==> config.mk <==
export PLATFORM = ihp-sg13g2
export DESIGN_NAME = hash_cu
export DESIGN_NICKNAME = d
export VERILOG_FILES = /design/src/rtl/hash_pkg.sv /design/src/rtl/hash_cu_wdt.sv /design/src/rtl/hash_cu.sv
export SDC_FILE = /design/constraint.sdc
export NUM_CORES = 1
export LEC_CHECK = 0
export BUFFER_PORTS_ARGS = -buffer_cell sg13g2_buf_2
export CORE_UTILIZATION = 35
export CTS_BUF_LIST = sg13g2_buf_2 sg13g2_buf_4 sg13g2_buf_8
export CTS_CLUSTER_DIAMETER = 200
export DETAILED_ROUTE_END_ITERATION = 8
export HOLD_SLACK_MARGIN = 0.12
export SLEW_MARGIN = 20
export SYNTH_ARGS = -nofsm -noshare
export SYNTH_HDL_FRONTEND = slang
export SYNTH_SLANG_ARGS = --single-unit
==> constraint.sdc <==
create_clock -name clk -period 0.85 [get_ports clk]
set_input_delay 0.1275 -clock clk [delete_from_list [all_inputs] [get_ports clk]]
set_output_delay 0.1275 -clock clk [all_outputs]
set_load 0.02 [all_outputs]
==> src/rtl/hash_pkg.sv <==
`default_nettype none
// ============================================================================
// Module      : hash_pkg
// Description : Shared definitions for the SHA-2 control unit. Holds the FSM
//               state encoding, the round counts of the two hash families and
//               the default watchdog limit.
// Revision    : 1.0 - initial release
// ============================================================================
package hash_pkg;

  // Controller states. The encoding is fixed so that state values are
  // consistent across debug taps and netlists.
  typedef enum logic [2:0] {
    ST_IDLE = 3'd0,
    ST_INIT = 3'd1,
    ST_LOAD = 3'd2,
    ST_RUN  = 3'd3,
    ST_WAIT = 3'd4,
    ST_UPD  = 3'd5,
    ST_DONE = 3'd6
  } hash_state_e;

  // Rounds per block for each family (the datapath owns the round loop).
  localparam int c_rounds_sha256 = 64;
  localparam int c_rounds_sha512 = 80;

  // Default cycles allowed from h_run to kw_done before the watchdog fires.
  localparam int c_wdt_cyc_def = 255;

  // Round count the datapath runs for a given latched mode.
  function automatic int rounds_for(input logic mode384);
    return mode384 ? c_rounds_sha512 : c_rounds_sha256;
  endfunction

endpackage
`default_nettype wire

==> src/rtl/hash_cu_wdt.sv <==
`default_nettype none
// ============================================================================
// Module      : hash_cu_wdt
// Description : Watchdog counter for the SHA-2 control unit. Counts cycles
//               while enabled and flags expiry once WDT_CYC cycles have
//               elapsed since the first enabled cycle.
//   clk      : system clock
//   rst_n    : asynchronous active-low reset
//   clr_i    : synchronous clear (takes priority over en_i)
//   en_i     : count enable
//   expire_o : high while enabled and the limit has been reached
// Revision    : 1.0 - initial release
// ============================================================================
module hash_cu_wdt
  import hash_pkg::*;
#(
  parameter int WDT_CYC = c_wdt_cyc_def
) (
  input  logic clk,
  input  logic rst_n,
  input  logic clr_i,
  input  logic en_i,
  output logic expire_o
);

  // The counter only needs to reach WDT_CYC-1: the enabled cycle in which
  // the count equals WDT_CYC-1 is the last one allowed before expiry.
  localparam int c_cnt_w = (WDT_CYC < 2) ? 1 : $clog2(WDT_CYC);
  localparam logic [c_cnt_w-1:0] c_last = c_cnt_w'(WDT_CYC - 1);

  logic [c_cnt_w-1:0] cnt_q;

  assign expire_o = en_i && (cnt_q == c_last);

  // Holds at the limit so expiry never wraps back to a benign count.
  always_ff @(posedge clk or negedge rst_n) begin
    if (!rst_n) begin
      cnt_q <= '0;
    end else if (clr_i) begin
      cnt_q <= '0;
    end else if (en_i && !expire_o) begin
      cnt_q <= cnt_q + 1'b1;
    end
  end

endmodule
`default_nettype wire

==> src/rtl/hash_cu.sv <==
`default_nettype none
// ============================================================================
// Module      : hash_cu
// Description : SHA-2 control unit. Sequences the K+W generator and the
//               compression core block by block across a multi-block message:
//               latches the mode, clears/initialises the datapath, admits one
//               block at a time, pulses h_run, waits for kw_done, commits the
//               digest update and presents the final digest.
//               Optional watchdog on the kw_done wait: build macro
//               HASH_CU_WDT_EN (undefined -> no watchdog, err tied 0).
//   clk, rst_n           : clock, asynchronous active-low reset
//   cmd_start/_mode384   : start pulse and mode (1 = SHA-384/512)
//   cmd_abort            : abort pulse
//   blk_vld/blk_last     : host block available / final block of message
//   blk_rdy              : block accepted (combinational, LOAD state)
//   h_clr/h_run          : datapath clear / block-start pulses
//   h_flg_384            : latched mode to datapath
//   kw_done              : datapath finished all rounds of the block
//   dg_init/dg_upd       : digest IV load / digest accumulate pulses
//   busy                 : controller not idle
//   dig_vld/dig_ack      : final digest handshake
//   blk_cnt              : blocks completed in this message (saturating)
//   err                  : sticky watchdog error
// Revision    : 1.0 - initial release
// ============================================================================
module hash_cu
  import hash_pkg::*;
#(
  parameter int BLK_CNT_W = 8,
  parameter int WDT_CYC   = c_wdt_cyc_def
) (
  input  logic                 clk,
  input  logic                 rst_n,
  input  logic                 cmd_start,
  input  logic                 cmd_mode384,
  input  logic                 cmd_abort,
  input  logic                 blk_vld,
  input  logic                 blk_last,
  output logic                 blk_rdy,
  output logic                 h_clr,
  output logic                 h_run,
  output logic                 h_flg_384,
  input  logic                 kw_done,
  output logic                 dg_init,
  output logic                 dg_upd,
  output logic                 busy,
  output logic                 dig_vld,
  input  logic                 dig_ack,
  output logic [BLK_CNT_W-1:0] blk_cnt,
  output logic                 err
);

  hash_state_e          state_q;
  logic                 h_clr_q;
  logic                 h_run_q;
  logic                 h_flg_q;
  logic                 dg_init_q;
  logic                 dg_upd_q;
  logic                 busy_q;
  logic                 dig_vld_q;
  logic                 last_q;
  logic [BLK_CNT_W-1:0] blk_cnt_q;
  logic [BLK_CNT_W-1:0] blk_cnt_d;

  // Saturating increment: an all-ones count stays put.
  assign blk_cnt_d = (&blk_cnt_q) ? blk_cnt_q : blk_cnt_q + 1'b1;

`ifdef HASH_CU_WDT_EN
  logic w_wdt_en;
  logic w_wdt_expire;
  logic err_q;

  // The window opens with h_run so that expiry lands exactly WDT_CYC
  // cycles after the h_run pulse.
  assign w_wdt_en = (state_q == ST_RUN) || (state_q == ST_WAIT);

  hash_cu_wdt #(
    .WDT_CYC (WDT_CYC)
  ) u_wdt (
    .clk      (clk),
    .rst_n    (rst_n),
    .clr_i    (!w_wdt_en),
    .en_i     (w_wdt_en),
    .expire_o (w_wdt_expire)
  );

  assign err = err_q;
`else
  // Watchdog absent: the limit parameter has no effect in this build.
  localparam int c_unused_wdt_cyc = WDT_CYC;
  assign err = 1'b0;
`endif

  // Main sequencer. Pulse outputs default low every cycle and are set on
  // the transition into the state that owns them, so each is a one-cycle
  // registered pulse aligned with that state.
  always_ff @(posedge clk or negedge rst_n) begin
    if (!rst_n) begin
      state_q   <= ST_IDLE;
      h_clr_q   <= 1'b0;
      h_run_q   <= 1'b0;
      h_flg_q   <= 1'b0;
      dg_init_q <= 1'b0;
      dg_upd_q  <= 1'b0;
      busy_q    <= 1'b0;
      dig_vld_q <= 1'b0;
      last_q    <= 1'b0;
      blk_cnt_q <= '0;
`ifdef HASH_CU_WDT_EN
      err_q     <= 1'b0;
`endif
    end else begin
      h_clr_q   <= 1'b0;
      h_run_q   <= 1'b0;
      dg_init_q <= 1'b0;
      dg_upd_q  <= 1'b0;

      // Abort outranks every other event; in IDLE it is a no-op so a
      // simultaneous cmd_start still starts the message.
      if (cmd_abort && (state_q != ST_IDLE)) begin
        state_q   <= ST_IDLE;
        h_clr_q   <= 1'b1;
        busy_q    <= 1'b0;
        dig_vld_q <= 1'b0;
      end else begin
        case (state_q)
          ST_IDLE: begin
            if (cmd_start) begin
              state_q   <= ST_INIT;
              h_flg_q   <= cmd_mode384;
              blk_cnt_q <= '0;
              busy_q    <= 1'b1;
              h_clr_q   <= 1'b1;
              dg_init_q <= 1'b1;
`ifdef HASH_CU_WDT_EN
              err_q     <= 1'b0;
`endif
            end
          end

          ST_INIT: begin
            state_q <= ST_LOAD;
          end

          ST_LOAD: begin
            if (blk_vld) begin
              last_q  <= blk_last;
              state_q <= ST_RUN;
              h_run_q <= 1'b1;
            end
          end

          ST_RUN: begin
            state_q <= ST_WAIT;
          end

          ST_WAIT: begin
            // A kw_done arriving in the final watchdog cycle still counts.
            if (kw_done) begin
              state_q   <= ST_UPD;
              dg_upd_q  <= 1'b1;
              blk_cnt_q <= blk_cnt_d;
            end
`ifdef HASH_CU_WDT_EN
            else if (w_wdt_expire) begin
              state_q <= ST_IDLE;
              err_q   <= 1'b1;
              h_clr_q <= 1'b1;
              busy_q  <= 1'b0;
            end
`endif
          end

          ST_UPD: begin
            if (last_q) begin
              state_q   <= ST_DONE;
              dig_vld_q <= 1'b1;
            end else begin
              state_q <= ST_LOAD;
            end
          end

          ST_DONE: begin
            if (dig_ack) begin
              state_q   <= ST_IDLE;
              dig_vld_q <= 1'b0;
              busy_q    <= 1'b0;
            end
          end

          default: begin
            state_q   <= ST_IDLE;
            busy_q    <= 1'b0;
            dig_vld_q <= 1'b0;
          end
        endcase
      end
    end
  end

  assign blk_rdy   = (state_q == ST_LOAD);
  assign h_clr     = h_clr_q;
  assign h_run     = h_run_q;
  assign h_flg_384 = h_flg_q;
  assign dg_init   = dg_init_q;
  assign dg_upd    = dg_upd_q;
  assign busy      = busy_q;
  assign dig_vld   = dig_vld_q;
  assign blk_cnt   = blk_cnt_q;

endmodule
`default_nettype wire

==> impl_results.rst, run 1 <==
.. list-table::
   :header-rows: 1

   * - Metric
     - Value
   * - Initial antenna violation count
     - 0
   * - Syn Nets
     - between 100 and 150
   * - Avg Vias per Cell
     - 5.59
   * - Cell with the largest stage delay on the worst path
     - sg13g2_dfrbpq_2
   * - Global-route track usage on Metal3
     - between 7 and 8%
   * - Max-slew violation count
     - 0
   * - Depth of the CTS H-tree
     - 2
   * - Top-level port count
     - 26
   * - Fraction of power spent switching nets
     - 27.5%
   * - Maximum ir drop on the vdd rail
     - a little over 0.008 V
   * - Drt initial violations
     - 74
   * - Post-route setup slack
     - -0.0805 ns
   * - Area of all placed cells without fillers
     - roughly 2600 um2
   * - Path type of the worst min-delay path
     - in -> async
   * - Die outline area
     - around 12,000 um2
   * - Switching power total
     - roughly 0.90 mW
   * - Sequential share of the synthesized area
     - between 40 and 50%
   * - R2R Setup Slk
     - -0.08 ns
   * - Clock share of power
     - ~14%
   * - CTS Root Buffer Type
     - sg13g2_buf_4
   * - Endpoint of the worst register-to-register path
     - blk_cnt[2]
   * - Critical Path End Type
     - register
   * - RSZ-0062 raised after global routing
     - true
   * - Startpoint of the worst register-to-register path
     - state_q[2]
   * - Violated checks
     - setup timing
   * - Power Total
     - roughly 3.3 mW
   * - Dpl cells
     - ~170
   * - Core area
     - around 5200 um2
   * - Avg Inst Size Synth
     - around 16 um2
   * - Placer Congestion
     - around 0.48
   * - Global routing usage summed across all routing layers
     - between 4 and 5%
   * - Startpoint types
     - register
   * - Effective utilization at floorplan
     - 35.9%
   * - DRC violation count after routing
     - 0
   * - Clk sink count
     - 19
   * - Layout Area Growth over Synthesis
     - 35.8%
   * - Total overflow reported by the global router
     - 0
   * - CTS Buf Count
     - 5
   * - GR Layer Usage Metal2
     - around an eighth
   * - Die Span Y
     - roughly 110 um
   * - Max-slew headroom at the worst pin
     - 91.7%
   * - TritonCTS clock tree
     - done
   * - Final number of setup-violating endpoints
     - 13
   * - Cells after Synth
     - roughly 120
   * - Clock period minus final worst setup slack
     - between 0.9 and 1 ns
   * - Cells along the critical path
     - buf_1 > nand2b_1 > a21o_1 > a221oi_1 > o21ai_1
   * - DRT Wirelength
     - between 3000 and 4000 um
   * - YS warnings
     - 1
   * - P_int
     - approximately 2.4 mW
   * - Crit Path Category
     - reg -> reg
   * - Cell area after placement
     - around 2300 um2
   * - Final-layout fill cell count
     - 318
   * - Number of diodes
     - 0
   * - Iteration count of the initial detailed-routing pass
     - 4
   * - CP Data Arrival Time
     - 1.00 ns
   * - Global-route layer with the greatest usage
     - Metal2
   * - Largest stage delay on the critical path
     - between 0.2 and 0.25 ns
   * - Ratio of cells with drive above 1 in the final layout
     - between 30% and 40%
   * - Static leakage
     - 182 nW
   * - Rows
     - 19
   * - Deepest clock path buffer count
     - 2
   * - Highest clock rate
     - between 1000 and 1500 MHz
   * - Horizontal extent of the die
     - between 100 and 150 um
   * - Net count of the finished layout
     - about 190
   * - Run status
     - complete, but fails checks
   * - Portion of the clock cycle consumed by the worst path in the final layout
     - 109%
   * - Routed wire per std cell
     - ~21 um
   * - Fraction of Metal4 tracks used by global routing
     - less than 1%
   * - Number of routed nets with antenna violations
     - 0
   * - Global-route wire length before repair
     - ~6300 um
   * - Number of synthesized register bits
     - 19
   * - Top delay family on crit path
     - compound AO/OA/AOI/OAI gates
   * - Maximum number of pins on one net before global-route repair
     - 9
   * - Skew-Pair Late Insertion Delay
     - 0.19 ns
   * - Dpl hpwl
     - ~3000 um
   * - Syn Std Cell Area
     - about 1900 um2
   * - Number of non-filler instances in the completed layout
     - ~190
   * - Number of buffers inserted by port buffering
     - 24
   * - CTS clk-pin slew, worst paths
     - 0.04 ns
   * - Total number of vias
     - roughly 1,000
   * - Sequential cell area
     - 940 um2
   * - Area of combinational cells with multiple inputs
     - 813 um2
   * - Core utilization of the finished layout
     - between 40 and 50%
   * - Distinct cells, synth
     - 29
   * - Pwr dens
     - between 1000 and 1500 nW/um2
   * - Max-fanout violation count
     - 0
   * - Clk_skew
     - around 0.0060 ns
   * - Total of max-cap violations
     - 0
   * - Tap cells
     - 0
   * - Number of buffer and inverter instances along the worst setup path
     - 1
   * - Critical Path Fanout Max
     - 4
   * - Required time worst endpoint
     - between 0.9 and 1 ns
   * - Sequential power share
     - 49.2%
   * - Number of cells on the worst reg-to-reg path
     - 5
   * - Final hold violation count
     - 0
   * - Measured slew at the worst slew-check pin
     - between 0.2 and 0.25 ns
   * - Number of global-route vias before repair
     - between 1,000 and 1,500
   * - Part of the total power dissipated in combinational logic
     - 36.3%
-- cell usage after synthesis, drive strengths merged --
cell type | n | area (um2)
or2 | 2 | 18.1
nand3b | 1 | 12.7
inv | 11 | 59.9
and4 | 2 | 30.8
nor2b | 2 | 18.1
nand2b | 3 | 27.2
mux2 | 3 | 54.4
tielo | 1 | 7.26
and3 | 2 | 25.4
a21oi | 11 | 105
nor3 | 3 | 34.5
o21ai | 10 | 90.7
nand2 | 6 | 43.5
nand3 | 4 | 36.3
nor2 | 14 | 109
buf | 6 | 102
nand4 | 5 | 54.4
a21o | 3 | 38.1
dfrbpq | 19 | 931
a22oi | 4 | 43.4
a221oi | 1 | 14.5
and2 | 3 | 27.2
-- cell usage in the layout, fill, tap and decap left out, drive strengths merged --
cell,n
dfrbpq,19
inv,12
a22oi,4
and4,2
nand4,5
nor2,14
and3,2
mux2,3
tielo,1
nand2b,3
dlygate4sd3,3
nor2b,2
and2,3
nand3,4
a221oi,1
nand2,6
or2,2
buf,72
nand3b,1
a21oi,11
a21o,3
o21ai,10
nor3,3
-- per-layer routing --
layer / part of all wire, % / wire length, um
Metal2: 52 / 2030
Metal3: 43 / 1650
Metal4: 5.1 / 199
Metal5: 0 / 0
-- flip-flops by register name (all words and copies together), names as in the netlist --
register	flops
blk_cnt	8
busy	1
dg_init	1
dg_upd	1
dig_vld	1
h_clr	1
h_flg_384	1
h_run	1
last_q	1
state_q	3
-- through the flow --
stage,setup WS [ns],hold WS [ns],TNS (ns)
final,-0.0805,0.137,-0.558
after detailed placement,-0.0502,0.284,-0.189
after CTS,-0.0742,0.120,-0.349
after global placement,-0.00715,0.284,-0.00939
after floorplan,-0.0890,0.225,-0.396
after global routing,-0.138,0.122,-1.49
-- what timing repair did --
item | 4_1_cts | 5_1_grt
setup buffers | 6 | 3
gates resized for setup | 8 | 10
pin swaps | 13 | 12
hold buffers | 1 | 2
setup endpoints to repair | 11 | 18
hold endpoints to repair | 1 | 2
-- cell type report --
| class | instances | area share [%] |
|---|---|---|
| Multi-Input combinational cell | 79 | 31.8 |
| Sequential cell | 19 | 36.7 |
| Tie cell | 1 | 0.284 |
| Inverter | 11 | 2.41 |
| Clock buffer | 7 | 3.55 |
| Clock inverter | 1 | 0.213 |
| Timing Repair Buffer | 68 | 25.0 |
-- worst max-delay path by stage --
stage / startpoint / endpoint / slack, ns / depth (start not counted)
4_1_cts: state_q[2] / blk_rdy / -0.07 / 5
3_3_place_gp: cmd_abort / blk_cnt[2] / -0.007 / 6
6_report: state_q[2] / blk_cnt[2] / -0.08 / 5
3_5_place_dp: cmd_abort / blk_cnt[2] / -0.05 / 6
2_1_floorplan: blk_cnt[0] / blk_cnt[2] / -0.09 / 5
5_1_grt: state_q[2] / blk_cnt[2] / -0.14 / 5
-- power groups by stage --
stage	logic, mW	clock network (mW)	registers, mW
2_1_floorplan	0.574	0	1.72
3_3_place_gp	1.02	0	1.62
3_5_place_dp	1.05	0	1.62
4_1_cts	1.10	0.491	1.61
5_1_grt	1.32	0.532	1.63
6_report	1.19	0.473	1.61
-- kinds of logic (layout without fill, tap and decap cells) --
group	after synthesis	in the layout	share of synthesized area [%]
mux	3	3	2.89
simple gates	47	47	23.2
flops	19	19	49.4
buf+inv	17	87	8.57
other cells	1	1	0.385
compound gates	29	29	15.5
Power figures use the tool's default switching activity.
==> inputs of run 2 (changes only) <==
SLEW_MARGIN = not set   (was 20)
TNS_END_PERCENT = 10   (was not set)
==> impl_results.rst, run 2 (synthesis gave the netlist of run 1 again) <==
.. list-table::
   :header-rows: 1

   * - Metric
     - Value
   * - Run status
     - complete, but fails checks
   * - Violated checks
     - setup timing
   * - Most frequent cells in the layout
     - sg13g2_buf_2 (36), sg13g2_buf_1 (22), sg13g2_dfrbpq_1 (14)
   * - Max-slew headroom at the worst pin
     - ~93%
   * - Placer Congestion
     - about 0.48
   * - Measured slew at the worst slew-check pin
     - ~0.18 ns
   * - Required time worst endpoint
     - around 0.9 ns
   * - DRT Wirelength
     - roughly 3700 um
   * - Iteration count of the initial detailed-routing pass
     - 4
   * - TritonCTS clock tree
     - done
   * - Cell area after placement
     - about 2300 um2
   * - Post-route setup slack
     - -0.0824 ns
   * - Number of non-filler instances in the completed layout
     - roughly 180
   * - Final hold violation count
     - 0
   * - Clk sink count
     - 19
   * - RSZ-0062 raised after global routing
     - true
   * - Core utilization of the finished layout
     - 46.2%
   * - Pwr dens
     - roughly 1300 nW/um2
   * - Fraction of power spent switching nets
     - 27.4%
   * - Part of the total power dissipated in combinational logic
     - roughly 34%
   * - Path type of the worst min-delay path
     - in -> reg
   * - Die Span Y
     - 108 um
   * - Ratio of cells with drive above 1 in the final layout
     - about a third
   * - Switching power total
     - 0.867 mW
   * - Critical Path End Type
     - register
   * - Dpl hpwl
     - 2940 um
   * - Total overflow reported by the global router
     - 0
   * - CTS Root Buffer Type
     - sg13g2_buf_4
   * - Core area
     - between 5000 and 6000 um2
   * - Global-route wire length before repair
     - 6320 um
   * - Critical Path Fanout Max
     - 3
   * - Depth of the CTS H-tree
     - 2
   * - Tap cells
     - 0
   * - Drt initial violations
     - 45
   * - Routed wire per std cell
     - about 21 um
   * - Portion of the clock cycle consumed by the worst path in the final layout
     - 110%
   * - Initial antenna violation count
     - 0
   * - Rows
     - 19
   * - Sequential power share
     - between 50% and 60%
   * - Deepest clock path buffer count
     - 2
   * - Clock period minus final worst setup slack
     - 0.932 ns
   * - P_int
     - roughly 2.3 mW
   * - Sequential cell area
     - about 940 um2
   * - Final-layout fill cell count
     - about 330
   * - Layout Area Growth over Synthesis
     - 28.5%
   * - CP Data Arrival Time
     - roughly 0.99 ns
   * - Final number of setup-violating endpoints
     - 13
   * - Horizontal extent of the die
     - between 100 and 150 um
   * - Crit Path Category
     - reg -> reg
   * - Highest clock rate
     - around 1100 MHz
   * - Skew-Pair Late Insertion Delay
     - approximately 0.19 ns
   * - Net count of the finished layout
     - around 190
   * - CTS clk-pin slew, worst paths
     - about 0.04 ns
   * - Die outline area
     - 11,700 um2
   * - Area of all placed cells without fillers
     - 2420 um2
   * - Static leakage
     - between 150 and 200 nW
   * - Global routing usage summed across all routing layers
     - under 10%
   * - Number of diodes
     - 0
   * - Top-level port count
     - 26
   * - R2R Setup Slk
     - -0.08 ns
   * - Effective utilization at floorplan
     - a little over a third
   * - CTS Buf Count
     - 5
   * - Area of combinational cells with multiple inputs
     - just under 800 um2
   * - Largest register FFs
     - 8
   * - Total number of vias
     - between 900 and 1,000
   * - Maximum number of pins on one net before global-route repair
     - 9
   * - Number of buffers inserted by port buffering
     - 24
   * - Number of global-route vias before repair
     - 1,051
   * - Startpoint types
     - register
   * - Avg Vias per Cell
     - between 5 and 6
   * - Max-fanout violation count
     - 0
   * - Max-slew violation count
     - 0
   * - Dpl cells
     - approximately 170
   * - Most common library cell in the layout ignoring fill and taps
     - sg13g2_buf_2
   * - DRC violation count after routing
     - 0
   * - Clk_skew
     - about 0.0024 ns
   * - Clock share of power
     - approximately 15%
   * - Number of routed nets with antenna violations
     - 0
   * - Maximum ir drop on the vdd rail
     - slightly below 0.01 V
   * - Total of max-cap violations
     - 0
   * - Power Total
     - approximately 3.2 mW
[run 2: final timing paths]
path / end / depth (start not counted) / from
setup / recovery: busy / 7 / state_q[1]
hold / removal: h_run / 2 / blk_vld
setup reg to reg: busy / 7 / state_q[1]
hold reg to reg: dig_vld / 2 / dig_vld
max in group asynchronous: h_clr / 2 / rst_n
min in group asynchronous: blk_cnt[4] / 1 / rst_n
[run 2: cell type report]
| class | instances | area share (%) |
|---|---|---|
| Multi-Input combinational cell | 79 | 32.8 |
| Sequential cell | 19 | 38.8 |
| Inverter | 11 | 2.47 |
| Clock inverter | 1 | 0.225 |
| Tie cell | 1 | 0.300 |
| Clock buffer | 7 | 3.75 |
| Timing Repair Buffer | 59 | 21.6 |
[run 2: critical path: stages, from the launching register on]
cell,delay (ns)
sg13g2_dfrbpq_2,0.19
sg13g2_buf_2,0.07
sg13g2_buf_2,0.08
sg13g2_buf_2,0.07
sg13g2_nor3_2,0.11
sg13g2_buf_1,0.11
sg13g2_a22oi_1,0.09
sg13g2_o21ai_1,0.09
[run 2: repair_timing]
item / 4_1_cts / 5_1_grt
setup buffers: 4 / 0
endpoints found under the hold margin: 1 / 0
resized for setup: 8 / 4
pin swaps: 9 / 3
setup endpoints to repair: 16 / 18
hold buffers: 1 / 0
[run 2: per-stage QoR]
stage	hold WS (ns)	setup TNS [ns]	setup slack, ns
after CTS	0.131	-0.600	-0.0721
final	0.136	-0.570	-0.0824
after global placement	0.283	-0.0918	-0.0230
after detailed placement	0.281	-0.291	-0.0600
after floorplan	0.225	-0.413	-0.0905
after global routing	0.130	-1.61	-0.124
[run 2: power groups by stage]
stage / logic, mW / registers [mW] / clock network [mW]
2_1_floorplan: 0.573 / 1.72 / 0
3_3_place_gp: 0.992 / 1.63 / 0
3_5_place_dp: 1.01 / 1.63 / 0
4_1_cts: 1.08 / 1.61 / 0.491
5_1_grt: 1.19 / 1.63 / 0.532
6_report: 1.08 / 1.61 / 0.474
[run 2: metal layers]
metal | up-vias | wire [um] | global-route usage, %
Metal3 | 19 | 1640 | 7.34
Metal2 | 439 | 2040 | 12.7
Metal4 | 0 | 59 | 0
Metal5 | - | 0 | 0
Metal1 | 537 | - | -
==> inputs of run 3 (changes only) <==
SETUP_SLACK_MARGIN = 0.1   (was not set)
clock period = 1 ns   (was 0.85 ns; I/O delays follow)
==> impl_results.rst, run 3 (synthesis gave the netlist of run 1 again) <==
.. list-table::
   :header-rows: 1

   * - Metric
     - Value
   * - Number of global-route vias before repair
     - between 900 and 1,000
   * - Net count of the finished layout
     - ~170
   * - Clk_skew
     - between 0.004 and 0.005 ns
   * - Path type of the worst min-delay path
     - in -> reg
   * - RSZ-0062 raised after global routing
     - true
   * - Layout Area Growth over Synthesis
     - 19.8%
   * - Iteration count of the initial detailed-routing pass
     - 4
   * - Horizontal extent of the die
     - between 100 and 150 um
   * - Highest clock rate
     - roughly 1100 MHz
   * - Clock period minus final worst setup slack
     - 0.920 ns
   * - Total Neg Setup Slack
     - 0 ns
   * - Portion of the clock cycle consumed by the worst path in the final layout
     - 92.0%
   * - Max-slew violation count
     - 0
   * - Power Total
     - 2.60 mW
   * - Pwr dens
     - 1150 nW/um2
   * - Number of routed nets with antenna violations
     - 0
   * - Hold-fix buffers, CTS
     - 0
   * - Avg Vias per Cell
     - around 6.1
   * - Placer Congestion
     - ~0.49
   * - Routed wire per std cell
     - 22.3 um
   * - Dpl hpwl
     - between 2000 and 3000 um
   * - DRT Wirelength
     - between 3000 and 4000 um
   * - Global-route wire length before repair
     - approximately 5900 um
   * - Post-route setup slack
     - 0.0800 ns
   * - Number of diodes
     - 0
   * - Final hold violation count
     - 0
   * - Measured slew at the worst slew-check pin
     - approximately 0.22 ns
   * - Core area
     - 5240 um2
   * - Die outline area
     - approximately 12,000 um2
   * - Total of max-cap violations
     - 0
   * - Critical Path Fanout Max
     - 5
   * - Final number of setup-violating endpoints
     - 0
   * - DRC violation count after routing
     - 0
   * - Deepest clock path buffer count
     - 2
   * - Skew-Pair Late Insertion Delay
     - approximately 0.19 ns
   * - Ratio of cells with drive above 1 in the final layout
     - 30.6%
   * - Cell area after placement
     - ~2100 um2
   * - Static leakage
     - just under 200 nW
   * - Initial antenna violation count
     - 0
   * - Max-slew headroom at the worst pin
     - about nine tenths
   * - Area of all placed cells without fillers
     - around 2300 um2
   * - Total overflow reported by the global router
     - 0
   * - Crit Path Category
     - reg -> reg
   * - Total number of vias
     - ~950
   * - Number of buffers inserted by port buffering
     - 24
   * - Maximum ir drop on the vdd rail
     - approximately 0.0044 V
   * - Drt initial violations
     - 66
   * - Tap cells
     - 0
   * - Clk sink count
     - 19
   * - Maximum number of pins on one net before global-route repair
     - 9
   * - DP Worst Slack
     - about 0.058 ns
   * - CTS Buf Count
     - 5
   * - Final-layout fill cell count
     - 336
   * - Required time worst endpoint
     - 1.05 ns
   * - Dpl cells
     - 146
   * - Number of non-filler instances in the completed layout
     - roughly 160
   * - Critical Path End Type
     - register
   * - Global routing usage summed across all routing layers
     - 4.50%
   * - Max-fanout violation count
     - 0
   * - CP Data Arrival Time
     - 0.97 ns
   * - Most common library cell in the layout ignoring fill and taps
     - sg13g2_buf_2
   * - Largest register FFs
     - 8
   * - Die Span Y
     - approximately 110 um
   * - Run status
     - completed
   * - Most frequent cells in the layout
     - sg13g2_buf_2 (28), sg13g2_dfrbpq_1 (14), sg13g2_nor2_1 (12)
   * - CTS Root Buffer Type
     - sg13g2_buf_4
   * - Effective utilization at floorplan
     - between 30% and 40%
   * - Sequential cell area
     - roughly 940 um2
   * - Startpoint types
     - register
   * - TritonCTS clock tree
     - done
   * - Top-level port count
     - 26
   * - CTS clk-pin slew, worst paths
     - 0.04 ns
   * - Rows
     - 19
   * - Area of combinational cells with multiple inputs
     - between 700 and 800 um2
   * - Depth of the CTS H-tree
     - 2
-- run 3: routing by layer --
metal	GRT usage, %	wire [um]	up-vias
Metal5	0	0	-
Metal4	0	97	0
Metal3	7.01	1620	25
Metal2	11.6	1770	435
Metal1	-	-	494
-- run 3: power breakdown --
group          switching [mW]  total [mW]  internal [mW]
combinational           0.459       0.816          0.357
sequential             0.0741        1.38           1.31
clock                   0.172       0.397          0.225
-- run 3: per-stage QoR --
stage | hold WS [ns] | util [%]
2_1_floorplan | 0.247 | -
3_3_place_gp | 0.284 | 40.0
3_5_place_dp | 0.292 | 40.0
4_1_cts | 0.143 | 43.0
5_1_grt | 0.134 | 43.1
6_report | 0.149 | 43.1
-- run 3: cell type report --
cell class	count	share of cell area (%)
multi-input cells	79	35.0
inverters	11	2.73
clock buffers	7	4.02
clock inverters	1	0.241
tie cells	1	0.322
repair buffers	39	16.1
flip-flops and latches	19	41.6
-- run 3: worst max-delay path, stage by stage (launching register included) --
cell and delay (ns):
sg13g2_dfrbpq_2 0.21, sg13g2_and3_1 0.14, sg13g2_and4_2 0.23, sg13g2_a221oi_1 0.11, sg13g2_o21ai_1 0.10
-- run 3: final timing paths --
kind	start	endpoint	slack (ns)	cells past startpoint
min in group asynchronous	rst_n	blk_cnt[6]	0.16	1
hold / removal	blk_last	last_q	0.15	2
setup / recovery	blk_cnt[1]	blk_cnt[2]	0.08	4
setup reg to reg	blk_cnt[1]	blk_cnt[2]	0.08	4
max in group asynchronous	rst_n	last_q	0.56	2
hold reg to reg	dig_vld	dig_vld	0.30	2
-- run 3: timing repair --
action / 4_1_cts / 5_1_grt
setup buffers: 3 / 0
pin swaps: 2 / 4
endpoints found under the setup margin: 10 / 15
resized for setup: 6 / 3
